**config.mk**
```make
export PLATFORM = ihp-sg13g2
export DESIGN_NAME = apb_master_bridge
export DESIGN_NICKNAME = d
export VERILOG_FILES = /design/src/rtl/apb_master_bridge.sv
export SDC_FILE = /design/constraint.sdc
export NUM_CORES = 1
export LEC_CHECK = 0
export BUFFER_PORTS_ARGS = -buffer_cell sg13g2_buf_2
export CAP_MARGIN = 20
export CORE_AREA = 18 18 89 92
export CTS_CLUSTER_DIAMETER = 40
export DETAILED_ROUTE_END_ITERATION = 10
export DIE_AREA = 0 0 107 110
export PLACE_DENSITY = 0.8
export SLEW_MARGIN = 5
export SYNTH_ARGS = -nofsm -noshare
export SYNTH_HDL_FRONTEND = slang
export SYNTH_SLANG_ARGS = --single-unit
```
**constraint.sdc**
```tcl
create_clock -name PCLK -period 2.2 [get_ports PCLK]
set_input_delay 0.11 -clock PCLK [delete_from_list [all_inputs] [get_ports PCLK]]
set_output_delay 0.11 -clock PCLK [all_outputs]
set_load 0.02 [all_outputs]
```
**src/rtl/apb_master_bridge.sv**
```systemverilog
// Request/response to APB bridge: IDLE -> SETUP -> ACCESS, all APB and response outputs registered.
// Optional ACCESS-phase timeout abort is built only when APB_TIMEOUT_EN is defined.
module apb_master_bridge #(
  parameter int DATA_WIDTH     = 8,
  parameter int ADDR_WIDTH     = 8,
  parameter int TIMEOUT_CYCLES = 16
) (
  input  logic                  PCLK,
  input  logic                  PRESETn,
  input  logic                  req_valid,
  output logic                  req_ready,
  input  logic                  req_write,
  input  logic [ADDR_WIDTH-1:0] req_addr,
  input  logic [DATA_WIDTH-1:0] req_wdata,
  output logic                  rsp_valid,
  output logic [DATA_WIDTH-1:0] rsp_rdata,
  output logic                  rsp_err,
  output logic                  PSELx,
  output logic                  PENABLE,
  output logic                  PWRITE,
  output logic [ADDR_WIDTH-1:0] PADDR,
  output logic [DATA_WIDTH-1:0] PWDATA,
  input  logic                  PREADY,
  input  logic [DATA_WIDTH-1:0] PRDATA
);

  typedef enum logic [1:0] {
    ST_IDLE   = 2'd0,
    ST_SETUP  = 2'd1,
    ST_ACCESS = 2'd2
  } state_t;

  state_t                  state_r;
  state_t                  state_nxt_s;
  logic                    accept_s;
  logic                    done_s;
  logic                    timeout_s;
  logic                    timeout_hit_s;
  logic                    rsp_valid_r;
  logic [DATA_WIDTH-1:0]   rsp_rdata_r;
  logic                    psel_r;
  logic                    penable_r;
  logic                    pwrite_r;
  logic [ADDR_WIDTH-1:0]   paddr_r;
  logic [DATA_WIDTH-1:0]   pwdata_r;

  if (TIMEOUT_CYCLES < 1) begin : g_bad_timeout
    $error("apb_master_bridge: TIMEOUT_CYCLES must be at least 1");
  end

  assign req_ready = (state_r == ST_IDLE);
  assign accept_s  = req_valid && (state_r == ST_IDLE);

  // Next-state decode; PREADY is only looked at while in ACCESS.
  always_comb begin
    state_nxt_s = state_r;
    done_s      = 1'b0;
    timeout_s   = 1'b0;
    case (state_r)
      ST_IDLE: begin
        if (req_valid) begin
          state_nxt_s = ST_SETUP;
        end else begin
          state_nxt_s = ST_IDLE;
        end
      end
      ST_SETUP: begin
        state_nxt_s = ST_ACCESS;
      end
      ST_ACCESS: begin
        if (PREADY) begin
          state_nxt_s = ST_IDLE;
          done_s      = 1'b1;
        end else if (timeout_hit_s) begin
          state_nxt_s = ST_IDLE;
          timeout_s   = 1'b1;
        end else begin
          state_nxt_s = ST_ACCESS;
        end
      end
      default: begin
        state_nxt_s = ST_IDLE;
      end
    endcase
  end

  // State register.
  always_ff @(posedge PCLK or negedge PRESETn) begin
    if (!PRESETn) begin
      state_r <= ST_IDLE;
    end else begin
      state_r <= state_nxt_s;
    end
  end

  // APB and response outputs; address/data are frozen at acceptance so req_* may change freely.
  always_ff @(posedge PCLK or negedge PRESETn) begin
    if (!PRESETn) begin
      psel_r      <= 1'b0;
      penable_r   <= 1'b0;
      pwrite_r    <= 1'b0;
      paddr_r     <= {ADDR_WIDTH{1'b0}};
      pwdata_r    <= {DATA_WIDTH{1'b0}};
      rsp_valid_r <= 1'b0;
      rsp_rdata_r <= {DATA_WIDTH{1'b0}};
    end else begin
      psel_r      <= (state_nxt_s != ST_IDLE);
      penable_r   <= (state_nxt_s == ST_ACCESS);
      rsp_valid_r <= done_s || timeout_s;
      if (accept_s) begin
        pwrite_r <= req_write;
        paddr_r  <= req_addr;
        pwdata_r <= req_wdata;
      end
      if (done_s) begin
        rsp_rdata_r <= pwrite_r ? {DATA_WIDTH{1'b0}} : PRDATA;
      end else if (timeout_s) begin
        rsp_rdata_r <= {DATA_WIDTH{1'b0}};
      end
    end
  end

`ifdef APB_TIMEOUT_EN
  localparam int CNT_W = $clog2(TIMEOUT_CYCLES + 1);
  localparam logic [CNT_W-1:0] CNT_LAST = CNT_W'(TIMEOUT_CYCLES - 1);

  logic [CNT_W-1:0] to_cnt_r;
  logic             rsp_err_r;

  assign timeout_hit_s = (to_cnt_r == CNT_LAST);
  assign rsp_err       = rsp_err_r;

  // Counts ACCESS cycles without PREADY; restarts with every accepted request.
  always_ff @(posedge PCLK or negedge PRESETn) begin
    if (!PRESETn) begin
      to_cnt_r <= {CNT_W{1'b0}};
    end else if (accept_s) begin
      to_cnt_r <= {CNT_W{1'b0}};
    end else if ((state_r == ST_ACCESS) && !PREADY) begin
      to_cnt_r <= to_cnt_r + CNT_W'(1);
    end
  end

  // Error flag accompanies each response.
  always_ff @(posedge PCLK or negedge PRESETn) begin
    if (!PRESETn) begin
      rsp_err_r <= 1'b0;
    end else if (done_s || timeout_s) begin
      rsp_err_r <= timeout_s;
    end
  end
`else
  assign timeout_hit_s = 1'b0;
  assign rsp_err       = 1'b0;
`endif

  assign PSELx     = psel_r;
  assign PENABLE   = penable_r;
  assign PWRITE    = pwrite_r;
  assign PADDR     = paddr_r;
  assign PWDATA    = pwdata_r;
  assign rsp_valid = rsp_valid_r;
  assign rsp_rdata = rsp_rdata_r;

endmodule
```
Word level (Yosys, flattened, before mapping)
Index checks and enable logic that the tools add are counted.

storage, ports and cells
  flip-flop bits (word level) = 30
  input bits = 29
  output and inout bits = 30
  logic and storage cells = 21

cells by class
  equal/unequal tests = 3
  muxes and demuxes = 7
  reduce and logical (&&, ||, !) cells = 3

operators with widths
  operator            count
  $mux 8              2
  $pmux 2 s3          1
  $eq 2x2->1 const B  2
  $mux 1              3
  $eq 2x1->1 const B  1
  $logic_not 2->1     1
  $mux 2              1
  $reduce_bool 2->1   1
  $logic_and 1x1->1   1

Logic depth before layout (Yosys ltp)
Gate-level depths: netlist of run 1.

  depth in word-level cells = 3
  mapped depth = 5
  depth with buffers taken out = 3

Worst setup path after synthesis of run 1
Ideal clock, no wire load.

  path type = register -> register
  start point = register, netlist name PENABLE
  end point = register paddr_r[0], in the netlist PADDR[0]
  library setup time = 0.119 ns
  data arrival time = 0.763 ns
  data required time = 2.081 ns
  setup slack = 1.318 ns
  cell stages (with the launch flop) = 6
  path buffers = 2
  period minus slack after synthesis = 0.882 ns
  cells stage by stage = dfrbpq_1 > nor2_2 > nand2_2 > buf_8 > buf_16 > mux2_1

RTL lines
  what                  line  source
  end signal, assigned  102   paddr_r <= {ADDR_WIDTH{1'b0}};
  end signal, assigned  112   paddr_r <= req_addr;
  end, declared         44    logic [ADDR_WIDTH-1:0] paddr_r;

==> results, run 1 <==
- The number of buffers inserted for hold repair after clock tree synthesis is 0.
- The core region area is 5070 um^2.
- The fraction of final layout cells with drive strength greater than 1 is 47.5%.
- STA classifies the critical path startpoint as a register.
- The final setup violation count is 0.
- The max-fanout violation count came to 0.
- The finished cells cover 2770 um^2.
- The arrival time at the worst endpoint is 1.02 ns.
- The maximum buffer depth of the clock tree is 2.
- The number of global-route vias before repair came to 933.
- Sequential cells burn roughly 56% of the power.
- For this run, the number of Yosys warnings is 1.
- In the final timing run, aggregate negative setup slack is 0 ns.
- The maximum achievable frequency is roughly 1.1 GHz.
- The register bit count reported by yosys is 29.
- The biggest area contributor in the post-synthesis netlist is sg13g2_dfrbpq_1.
- The top cell type by area accounts for 66.2% of the synthesized area.
- The tool flagged a number of max-cap violations equal to 0.
- After clock tree synthesis, the clock-pin slew on the worst setup and hold paths is ~0.040 ns.
- The final-report hold violation count is 0.
- Global routing finished with a remaining overflow of 0.
- Sequential elements use 66.2% of the synthesized area.
- The mean cell area of the mapped netlist is 24.7 um^2.
- The highest ir drop seen on vdd is 13.5 mV.
- The sink count of the clock tree is 29.
- Counting every net in the synthesized netlist gives about 120.
- The TritonCTS clock tree is built.
- For this block, the initial DRC count from the detailed router was 22.
- Dividing the final minimum period by the clock period gives 41.8%.
- For this run, the detailed router's first-pass iteration total came to 4.
- The worst-skew pair later-pin latency is around 0.21 ns.
- The number of antenna violations at the first check in global routing is 0.
- The class of the tightest hold or removal check is input pin to register.
- The max-slew violation total from the final report came to 0.
- The number of nets in the finished design is 188.
- The count of mapped cells out of synthesis is 87.
- In the synthesized netlist the dominant register cell turns out to be sg13g2_dfrbpq_1.
- In this run, distinct cell masters in the synthesized netlist total 18.
- For this design the static power due to leakage is 163 nW.
- The run finished with clean final reports.
- The count of cells in the finished layout, fillers not included, comes to 160.
- The most common cell in the synthesized netlist is sg13g2_dfrbpq_1.
- The initial utilization of the core area, before any placement, comes to 42.3%.
- The detail route stage leaves a number of antenna-violating nets equal to 0.
- The wire length of the first global-routing pass is about 6 mm.
- The design draws 2.04 mW.
- In the synthesized netlist, the cells that appear most often are 29 x sg13g2_dfrbpq_1, 10 x sg13g2_o21ai_1, 9 x sg13g2_mux2_1.
- The part of the power in combinational logic is 30.9%.
- For the finished layout, the period the worst path requires is between 0.9 and 1 ns.
- The clock network is responsible for 13.6% of the overall power.
- The highest fanout seen on the critical path is 8.
- CTS placed an instance of sg13g2_buf_4 at the clock tree root.
- In the routed layout, each cell is associated on average with a via count of 5.16.
- The H-tree was split into 3 levels.
- The data required time of the critical path is 2.30 ns.
- Entering global routing, the biggest net connects 9 pins.
- The floorplan step defined a die boundary enclosing approximately 12000 um^2.
- The placed cell count is 148.
- After legalization and detailed placement, the total HPWL measured 3.46 mm.
- After detailed routing, the number of remaining DRC violations is 0.
- The top-level I/O count is between 50 and 60.
- Measured against its own limit, the worst slew margin works out to around nine tenths.
- In this run, CTS created clock tree buffers numbering 9.
- Relative to the synthesized area, the layout overhead comes to 29.4%.
- Between clock sinks in the finished design, the worst skew comes to approximately 0.0024 ns.
- In this run the tool buffered the top-level ports with 57 buffer cells.
- The amount of wire on Metal4 after detailed routing is 26 um.
- The congestion estimate from routability-driven global placement came to 0.512.
- The internal power is about 1.5 mW.
- For this design the ratio of total power to cell area is 735 nW/um^2.
- The routed wire length is 4.18 mm.
- The Metal3 wire length is 2.01 mm.
- Setup repair after global routing left no endpoint under its margin.
- Yosys attributes the largest share of cell area to sg13g2_dfrbpq_1 66%, sg13g2_mux2_1 7.6%, sg13g2_mux2_2 7.4%, sg13g2_o21ai_1 4.2%, sg13g2_nand2b_1 3.4%.
- The cell area reported after detailed placement is around 2600 um^2.
- The number of inserted diodes is 0.
- Detailed routing inserted a total of between 800 and 900 vias.
- For the pin with the worst max-slew slack, the measured transition is 0.217 ns.
- The wire length per cell is 26.1 um.
- The count of standard-cell rows is 19.
- The worst setup path is captured at a register.
- Summed over all nets, the switching power comes to 0.527 mW.
- The die is 107 um wide.
- The combined area of all synthesized cells is about 2100 um^2.
- The type of the setup path with the least slack is register to register.
- The net switching fraction of the power is 25.8%.
- Buffers added to address setup during post-CTS repair amount to 0.
- The aggregate global-route resource usage is between 5 and 6%.
- The count of inserted tapcells is 0.
- The number of gates resized after CTS was 0.
- The worst hold margin is 0.0739 ns.
- The die is 110 um tall.
- After detailed routing, the wire length on Metal2 is about 2.1 mm.
cell type report:
cell class                 instances  area, um^2
tie                                1        7.26
inverter                           4        21.8
timing repair buffer              66         582
fill                             271        2290
multi-input combinational         48         595
sequential                        29        1420
clock inverter                     3        16.3
clock buffer                       9         131
critical path, stage by stage (launching register included):
cell,delay (ns)
sg13g2_dfrbpq_1,0.24
sg13g2_nor2_2,0.06
sg13g2_nand2_2,0.07
sg13g2_buf_1,0.21
sg13g2_mux2_2,0.22
cells by family after synthesis:
group           synth area share, %
simple gates                   8.46
flops                          66.2
compound gates                 4.23
buf+inv                        5.67
mux                            15.1
other cells                   0.338
layer usage:
layer   global-route usage, %  part of all wire, %
Metal2                   12.5                   51
Metal3                   8.33                   48
Metal4                      0                 0.62
Metal5                      0                    0
path summary, 6_finish.rpt:
path / cells after the start / startpoint / end / slack (ns)
max in group asynchronous: 3 / PRESETn / rsp_rdata[3]$_DFFE_PN0P_ / 1.65
max reg2reg: 4 / PENABLE$_DFF_PN0_ / PWDATA[5]$_DFFE_PN0P_ / 1.28
max: 4 / PENABLE$_DFF_PN0_ / PWDATA[5]$_DFFE_PN0P_ / 1.28
min reg2reg: 2 / rsp_rdata[0]$_DFFE_PN0P_ / rsp_rdata[0]$_DFFE_PN0P_ / 0.29
min in group asynchronous: 1 / PRESETn / PWDATA[4]$_DFFE_PN0P_ / 0.09
min: 3 / PRDATA[0] / rsp_rdata[0]$_DFFE_PN0P_ / 0.07
placed cells by master (no fill, tap or decap), drive strengths merged:
cell type,count
nor2,2
dfrbpq,29
nand2,9
nand2b,8
mux2,17
inv,7
o21ai,10
tielo,1
nand3,1
nand3b,1
buf,75
metrics by stage:
stage	worst slack, ns	utilization, %
CTS	1.27	54.7
floorplan	1.32	-
global route	1.21	54.7
global placement	1.33	51.8
finish	1.28	54.7
detailed placement	1.28	51.8
power groups by stage:
stage	registers [mW]	clock network, mW	logic, mW
final	1.13	0.276	0.630
after global routing	1.16	0.306	0.677
after CTS	1.14	0.284	0.642
after detailed placement	1.14	0	0.646
after global placement	1.13	0	0.626
after floorplan	1.26	0	0.279
flip-flops by register name (all words and copies together), names as in the netlist:
name	cells
rsp_rdata	8
PADDR	8
PENABLE	1
PWRITE	1
PWDATA	8
rsp_valid	1
PSELx	1
state_r	1
(Power assumes the default switching activity.)
==> run 2: changes to the inputs <==
- ABC_AREA: default -> 1
- CORE_AREA: 18 18 89 92 -> 18 18 90 93
- DIE_AREA: 0 0 107 110 -> 0 0 108 111
- clock period: 2.2 -> 0.9 ns (I/O delays scaled with it)
==> run 2 against run 1 <==
  * Clock power increased by 140%
  * Utilization is 5.3 points higher
  * Clock-buffer cell count did not move
  * Non-clock buffer count rose by 15
  * Combinational power grew to 2.6 times the previous value
  * Critical path depth shrank 1
  * Setup slack worse by 1.2 ns
  * Critical endpoint is now req_ready
==> results, run 2 <==
- The clock share of power is 13.3% (-0.3 points).
- The smallest clock period supported by the final layout is computed as 0.822 ns.
- The mean cell area of the mapped netlist came to 17.1 um^2 (-31%).
- The setup path with the least slack is of type register to primary output.
- The critical path goes through nor2_2 > buf_4 > buf_2.
- The number of warning messages in the yosys log is 1 (unchanged).
- The aggregate global-route resource usage is 5.72% (+0.61 points).
- The total negative slack is 0 ns (unchanged).
- The largest incremental delay on the critical path is 0.21 ns (-0.03 ns).
- The total power is 5.06 mW (+150%).
- The length of routed wiring on Metal2 is 2.99 mm (+40%).
- STA classifies the critical path endpoint as a primary output.
- The highest ir drop seen on vdd is 13.3 mV (-1.6%).
- The sequential cell area fraction in the yosys report was 63.5% (-2.7 points).
- The number of DRC violations after detailed-routing iteration 0 is 59 (+170%).
- The number of buffers added on ports was 57 (unchanged).
- The wire length of the first global-routing pass is 7.34 mm (+19%).
- The count of mapped cells out of synthesis is 131 (+51%).
- The clock tree skew after final layout is 0.00468 ns (+0.00227 ns).
- The number of nets in the finished design is 245 (+30%).
- The worst flop-to-flop path startpoint is PENABLE$_DFF_PN0_.
- The most instantiated flip-flop cell in the synthesis netlist is sg13g2_dfrbpq_1.
- The highest fanout seen on the critical path is 8 (unchanged).
- The number of buffers created by CTS was 9 (unchanged).
- The number of buffer and inverter instances along the worst setup path was 2 (+1).
- The number of iterations in the first detailed-routing pass was 4 (unchanged).
- The max-slew violation total from the final report is 0 (unchanged).
- The sink count of the clock tree is 29 (unchanged).
- The via density per instance is 4.99 (-3.3%).
- The core region area is 5140 um^2 (+1.4%).
- The switching power total came to 1.44 mW (+170%).
- The count of inserted tapcells is 0 (unchanged).
- The fraction of post-synthesis cell area in the top cell type by area is 63.5% (-2.7 points).
- The routability congestion estimate from global placement is 0.515 (+0.66%).
- The max-fanout violation count was 0 (unchanged).
- The register bit count reported by yosys is 29 (unchanged).
- The leakage dissipation is 146 nW (-11%).
- The instance count along the most critical hold path came to 3 (unchanged).
- The startpoint class of the critical path is a register.
- The cell area after layout is 3080 um^2 (+11%).
- The horizontal extent of the die is 108 um (+0.93%).
- The class of the tightest hold or removal check is input pin to register.
- The layout overhead on the synthesized area is 37.8%.
- The number of antenna violations at the first check in global routing is 0 (unchanged).
- The net count of the mapped netlist is 160 (+38%).
- The via total after detailed routing is 1083 (+31%).
- The count of antenna-violating nets left after detailed routing is 0 (unchanged).
- In this run the critical register-to-register path is captured at PWDATA[3]$_DFFE_PN0P_.
- The final instance count without filler cells was 217 (+36%).
- Tracing the worst setup path back leads to its startpoint at PENABLE$_DFF_PN0_.
- The detailed-route DRC error count came to 0 (unchanged).
- Setup repair after global routing left no endpoint under its margin.
- The share of the core filled with cells is 60.0% (+5.3 points).
- The fraction of final layout cells with drive strength greater than 1 is 35.0% (-12 points).
- The most area-hungry cell type in the Yosys netlist is sg13g2_dfrbpq_1.
- Yosys attributes the largest share of cell area to sg13g2_dfrbpq_1 64%, sg13g2_nand2_1 19%, sg13g2_nand3_1 7.7%, sg13g2_nor2b_1 3.2%, sg13g2_buf_1 1.3%.
- The routed wire length is 4.82 mm (+16%).
- The power per cell area is 1640 nW/um^2 (+120%).
- The run finished with clean final reports.
- The total congestion overflow after global routing is 0 (unchanged).
- The net switching fraction of the power is 28.5% (+2.7 points).
- The depth of the most critical reg-to-reg path is 5 (+1).
- The initial core utilization came to 43.6% (+1.2 points).
- TritonCTS built the clock tree.
- The count of standard-cell rows is 19 (unchanged).
- The cell area reported after detailed placement is 2810 um^2 (+6.8%).
- The most frequent cell after synthesis is sg13g2_nand2_1.
- The clock-pin slew on the worst setup and hold paths is 0.04 ns (about the same).
- The Metal2 routing resource usage after global routing is 16.8% (+4.4 points).
- The number of global-route vias before repair came to 1093 (+17%).
- Derived from the worst setup path, the maximum achievable clock frequency is between 1 and 1.5 GHz.
- The Metal3 wire length was 1.74 mm (-13%).
- In the layout the commonest cells are 61 x sg13g2_buf_2, 60 x sg13g2_nand2_1, 28 x sg13g2_dfrbpq_1.
- The vertical die dimension came to 111 um (+0.91%).
- The half-perimeter wire length after detailed placement came to 3.86 mm (+11%).
- The actual transition at the worst max-transition pin is 0.226 ns (+0.00882 ns).
- The worst-skew pair later-pin latency is 0.21 ns (about the same).
- The placed cell count is 195 (+32%).
- The pin count of the biggest net entering global routing is 9 (unchanged).
- The combined area of all synthesized cells is 2240 um^2 (+4.3%).
- The amount of wire on Metal4 after detailed routing is 91 um (+250%).
- The Metal3 usage is 7.48% (-0.84 points).
- The CTS H-tree depth came to 3 (unchanged).
- The reported max-cap violation count is 0 (unchanged).
- The standard cell with the maximum stage delay on the critical path is sg13g2_dfrbpq_2.
- Counting instances in the post-synthesis netlist gives the leading cell types as 60 x sg13g2_nand2_1, 29 x sg13g2_dfrbpq_1, 19 x sg13g2_nand3_1.
- The number of inserted diodes was 0 (unchanged).
- The Metal4 usage in global routing is 0% (unchanged).
- The number of inserted filler cells in the final layout is 290 (+7.0%).
- Among cell families on the critical path, the largest total delay comes from buffers and inverters.
- The layer flagged by global routing as most heavily used is Metal2.
- The hold path endpoint is PWDATA[2]$_DFFE_PN0P_.
- The worst setup slack for register-to-register paths is 0.11 ns (-1.17 ns).
- The relative slew slack came to 91.0% (-0.35 points).
- The data required time of the critical path is 0.85 ns (-1.45 ns).
- The post-synthesis cell type count came to 14 (-4).
- After layout, the worst path uses 91.3% of the clock period.
- The most common cell after layout, fill and taps aside is sg13g2_buf_2.
- The overall die area is 12000 um^2 (+1.9%).
- The wire length per cell is 22.2 um (-15%).
- The part of the total power dissipated in sequential elements is 54.7% (-0.8 points).
- The final setup violation count is 0 (unchanged).
- The part of the power in combinational logic came to 32.1% (+1.2 points).
- The worst hold path startpoint is req_wdata[2].
- The maximum buffer depth of the clock tree came to 2 (unchanged).
- The final-report hold violation count is 0 (unchanged).
- The top-level I/O count is 59 (unchanged).
- The arrival time at the worst endpoint is 0.78 ns (-0.24 ns).
- The tree is rooted in a sg13g2_buf_4.
- The internal power is 3.62 mW (+140%).
-- run 2: changes by cell type after synthesis, sizes merged --
cell	delta
mux2	-17
nor2b	+9
nor2	-1
inv	-2
nand3	+18
nand2	+52
o21ai	-10
nand2b	-7
buf	+2
-- run 2: power by group through the flow --
stage	registers, mW	logic, mW	clock network (mW)
5_1_grt	2.82	1.79	0.747
2_1_floorplan	3.08	0.540	0
6_report	2.77	1.62	0.673
3_5_place_dp	2.79	1.56	0
4_1_cts	2.77	1.57	0.687
3_3_place_gp	2.76	1.54	0
-- run 2: worst register-to-register path, stage by stage (launching register included) --
cell and delay (ns):
sg13g2_dfrbpq_2 0.21, sg13g2_nor2_2 0.11, sg13g2_buf_2 0.12, sg13g2_buf_2 0.10, sg13g2_nand3_1 0.07, sg13g2_nand2_1 0.06
-- run 2: what timing repair did --
action / in CTS / in global routing
hold endpoints to repair: 0 / 5
cloned: 0 / 0
endpoints found under the setup margin: 1 / 7
pin swaps: 0 / 2
gates resized for setup: 1 / 4
setup buffers: 0 / 5
hold buffers: 0 / 5
-- run 2: worst max-delay path by stage --
stage	endpoint	slack (ns)	cells past startpoint
after floorplan	PADDR[0]$_DFFE_PN0P_	0.05	5
after global placement	PWDATA[5]$_DFFE_PN0P_	0.12	5
after detailed placement	PWDATA[3]$_DFFE_PN0P_	0.06	5
after CTS	PWDATA[3]$_DFFE_PN0P_	0.04	5
after global routing	req_ready	0.03	3
final	req_ready	0.08	3
-- run 2: through the flow --
step | setup WS (ns) | hold WS, ns
global placement | 0.121 | 0.222
floorplan | 0.0458 | 0.142
global route | 0.0267 | 0.00408
finish | 0.0780 | 0.0142
detailed placement | 0.0592 | 0.223
CTS | 0.0414 | 0.00124
-- run 2: kinds of logic after synthesis --
group | count (synthesis) | synth area share [%]
DFF | 29 | 63.5
and+or+nand+nor | 92 | 32.9
other | 1 | 0.324
buffers and inverters | 9 | 3.24
-- run 2: layout make-up --
type | count | area, um^2 | area share (%)
flip-flops and latches | 29 | 1420 | 46.1
clock inverters | 3 | 16.3 | 0.530
tie cells | 1 | 7.26 | 0.235
repair buffers | 81 | 758 | 24.6
inverters | 2 | 10.9 | 0.353
clock buffers | 9 | 131 | 4.24
multi-input cells | 92 | 737 | 23.9
-- run 2: metal layers --
metal	vias to the layer above	share of wire, %
Metal4	0	1.9
Metal1	604	-
Metal2	467	62
Metal3	12	36
Metal5	-	0
==> run 3: changes to the inputs <==
- clock period: 0.9 -> 0.8 ns (I/O delays scaled with it)
==> run 3 against run 2 <==
  * The run now ends with negative setup slack unresolved
  * Clock skew decreased by 0.00092 ns
  * Combinational power rose by 34%
  * Clock-buffer cell count rose by 4
  * Critical path depth up 3
  * Register-to-register slack lost 0.12 ns
  * Sequential share of layout area is 4.1 points lower
  * Sequential cell count is the same
  * Die area unchanged
  * Non-clock buffer count is 12 higher
  * Sequential power increased by 14%
  * Wire length grew 11%
  * First-iteration DRC count decreased by 5.1%
  * Critical endpoint is now PADDR[3]$_DFFE_PN0P_
  * Largest cell class unchanged
  * Largest power group unchanged
  * Highest routed layer unchanged
==> results, run 3 (synthesis gave the netlist of run 2 again) <==
- The internal power is 4.36 mW (+21%).
- The core region area is 5140 um^2 (unchanged).
- The switching power total is 1.81 mW (+25%).
- The initial core utilization came to 43.6% (unchanged).
- The top-level I/O count came to 59 (unchanged).
- The standard cell with the maximum stage delay on the critical path is sg13g2_dfrbpq_2.
- In this design, the critical path's most frequently occurring cell is sg13g2_nand2_2.
- The count of inserted tapcells came to 0 (unchanged).
- The highest ir drop seen on vdd was 20.2 mV (+51%).
- The overall die area is 12000 um^2 (unchanged).
- The layout overhead on the synthesized area is 51.5%.
- The worst-skew pair later-pin latency is 0.21 ns (about the same).
- The storage element area was 1420 um^2 (+0.13%).
- The detailed-route DRC error count is 0 (unchanged).
- The library cells used most frequently in the layout, excluding fill and tap cells, are 61 x sg13g2_buf_2, 39 x sg13g2_nand2_1, 27 x sg13g2_dfrbpq_1.
- The highest fanout seen on the critical path is 8 (unchanged).
- The wire length of the first global-routing pass came to 7.69 mm (+4.8%).
- The number of buffers created by CTS is 9 (unchanged).
- The cell area after layout is 3390 um^2 (+9.9%).
- The fraction of final layout cells with drive strength greater than 1 came to 43.3% (+8.3 points).
- The final-report hold violation count was 0 (unchanged).
- The relative slew slack was 92.2% (+1.2 points).
- The routed wire length is 5.35 mm (+11%).
- The total congestion overflow after global routing is 0 (unchanged).
- The number of buffer and inverter instances along the worst setup path is 2 (unchanged).
- The area of the multi-input gates was 813 um^2 (+10%).
- The total negative slack is -0.0574 ns (-0.0574 ns).
- The worst setup path is captured at a register.
- The count of standard-cell rows is 19 (unchanged).
- The maximum buffer depth of the clock tree is 2 (unchanged).
- The arrival time at the worst endpoint is 0.91 ns (+0.13 ns).
- The half-perimeter wire length after detailed placement was 3.80 mm (-1.5%).
- The via total after detailed routing is 1146 (+5.8%).
- The largest incremental delay on the critical path is 0.20 ns (about the same).
- The clock tree skew after final layout came to 0.00376 ns (-0.000922 ns).
- The part of the cycle the worst path needs is 101%.
- The routability congestion estimate from global placement is 0.530 (+2.9%).
- TritonCTS built the clock tree.
- The number of global-route vias before repair came to 1178 (+7.8%).
- The number of DRC violations after detailed-routing iteration 0 is 56 (-5.1%).
- Grouping stages by cell kind, the critical path spends the most delay in simple AND/OR/NAND/NOR gates.
- The final setup violation count is 12 (+12).
- The most common cell after layout, fill and taps aside is sg13g2_buf_2.
- The cell area reported after detailed placement is 2860 um^2 (+2.0%).
- The pin count of the biggest net entering global routing is 9 (unchanged).
- The critical path goes through nor2_2 > buf_2 > nand2_2 > buf_8 > nand2_2 > nand2_2.
- The net switching fraction of the power is 29.3% (+0.83 points).
- The count of antenna-violating nets left after detailed routing came to 0 (unchanged).
- The number of antenna violations at the first check in global routing is 0 (unchanged).
- The aggregate global-route resource usage is 5.99% (+0.27 points).
- The number of buffers added on ports is 57 (unchanged).
- The sink count of the clock tree was 29 (unchanged).
- For this run, the top clock speed supported by timing is 1.23 GHz.
- The startpoint class of the critical path is a register.
- The type of the setup path with the least slack is register to register.
- The actual transition at the worst max-transition pin is 0.195 ns (-0.0311 ns).
- The path class of the tightest hold or removal check is input pin to register.
- The data required time of the critical path was 0.90 ns (+0.05 ns).
- The vertical die dimension is 111 um (unchanged).
- The number of inserted filler cells in the final layout is 245 (-16%).
- Setup repair after global routing could not meet its margin everywhere.
- The number of iterations in the first detailed-routing pass is 4 (unchanged).
- The wire length per cell is 23.0 um (+3.3%).
- The worst hold margin is 0.00786 ns (-0.00635 ns).
- The leakage dissipation is 137 nW (-5.9%).
- The max-fanout violation count is 0 (unchanged).
- The part of the power in combinational logic was 35.1% (+3.0 points).
- The clock-pin slew on the worst setup and hold paths came to 0.04 ns (about the same).
- The time the worst path needs with I/O delays and setup is between 0.8 and 0.9 ns.
- The max-slew violation total from the final report was 0 (unchanged).
- The flow ran to the end, but the final reports show violations.
- The horizontal extent of the die is 108 um (unchanged).
- The worst setup slack after placement is 0.0135 ns (-0.0457 ns).
- The part of the total power dissipated in sequential elements came to 51.3% (-3.4 points).
- The worst setup slack for register-to-register paths is -0.01 ns (-0.12 ns).
- The power per cell area is 1820 nW/um^2 (+11%).
- The checks that failed: negative setup slack.
- The final critical-path setup slack is -0.0112 ns (-0.0892 ns).
- The reported max-cap violation count is 0 (unchanged).
- The via density per instance is 4.92 (-1.4%).
- The number of inserted diodes was 0 (unchanged).
- The clock share of power came to 13.5% (+0.2 points).
- The cell at the root of the clock tree is sg13g2_buf_4.
- The CTS H-tree depth is 3 (unchanged).
- The share of the core filled with cells is 66.0% (+6.0 points).
- The number of nets in the finished design came to 257 (+4.9%).
[run 3: changes by cell type in the layout (fill, tap and decap cells not counted), sizes merged]
| cell | before | now |
|---|---|---|
| buf | 85 | 96 |
| dlygate4sd3 | 5 | 10 |
[run 3: area by class of cell]
cell class                 count  share of cell area, %
sequential                    29                   42.0
timing repair buffer          93                   28.3
multi-input combinational     92                   24.0
clock buffer                  13                   4.71
clock inverter                 3                  0.482
inverter                       2                  0.321
tie                            1                  0.214
[run 3: power groups by stage]
stage               registers, mW  clock network [mW]  logic (mW)
CTS                          3.14               0.851        1.93
global placement             3.13                   0        1.77
global route                 3.23               0.920        2.35
finish                       3.17               0.835        2.17
detailed placement           3.15                   0        1.79
floorplan                    3.46                   0       0.611
[run 3: metal layers]
metal	up-vias	global-route usage [%]	wire (um)
Metal3	16	7.28	1790
Metal5	-	0	0
Metal2	498	18.4	3490
Metal1	632	-	-
Metal4	0	0	75
[run 3: final timing paths]
| path | startpoint | to | cells after the start |
|---|---|---|---|
| min in group asynchronous | PRESETn | PWRITE$_DFFE_PN0P_ | 1 |
| worst max register to register | PENABLE$_DFF_PN0_ | PADDR[3]$_DFFE_PN0P_ | 6 |
| max in group asynchronous | PRESETn | PADDR[3]$_DFFE_PN0P_ | 2 |
| worst min register to register | PWDATA[0]$_DFFE_PN0P_ | PWDATA[0]$_DFFE_PN0P_ | 2 |
| worst max-delay path | PENABLE$_DFF_PN0_ | PADDR[3]$_DFFE_PN0P_ | 6 |
| worst min-delay path | req_addr[6] | PADDR[6]$_DFFE_PN0P_ | 3 |
[run 3: worst min-delay path: cells and delay by family]
family | cells | cell delay, ns
and+or+nand+nor | 2 | 0.09
buffers and inverters | 1 | 0.06
[run 3: repair_timing]
item                                    4_1_cts  5_1_grt
gates cloned                                  0        0
endpoints found under the hold margin        10        0
endpoints found under the setup margin        1       17
pin swaps                                     1        2
setup buffers                                 3        5
gates resized for setup                       3       25
hold buffers                                 10        0
[run 3: metrics by stage]
| step | power, mW | instances |
|---|---|---|
| after floorplan | 4.08 | 131 |
| after global placement | 4.90 | 199 |
| after detailed placement | 4.95 | 199 |
| after CTS | 5.92 | 228 |
| after global routing | 6.50 | 233 |
| final | 6.17 | 233 |
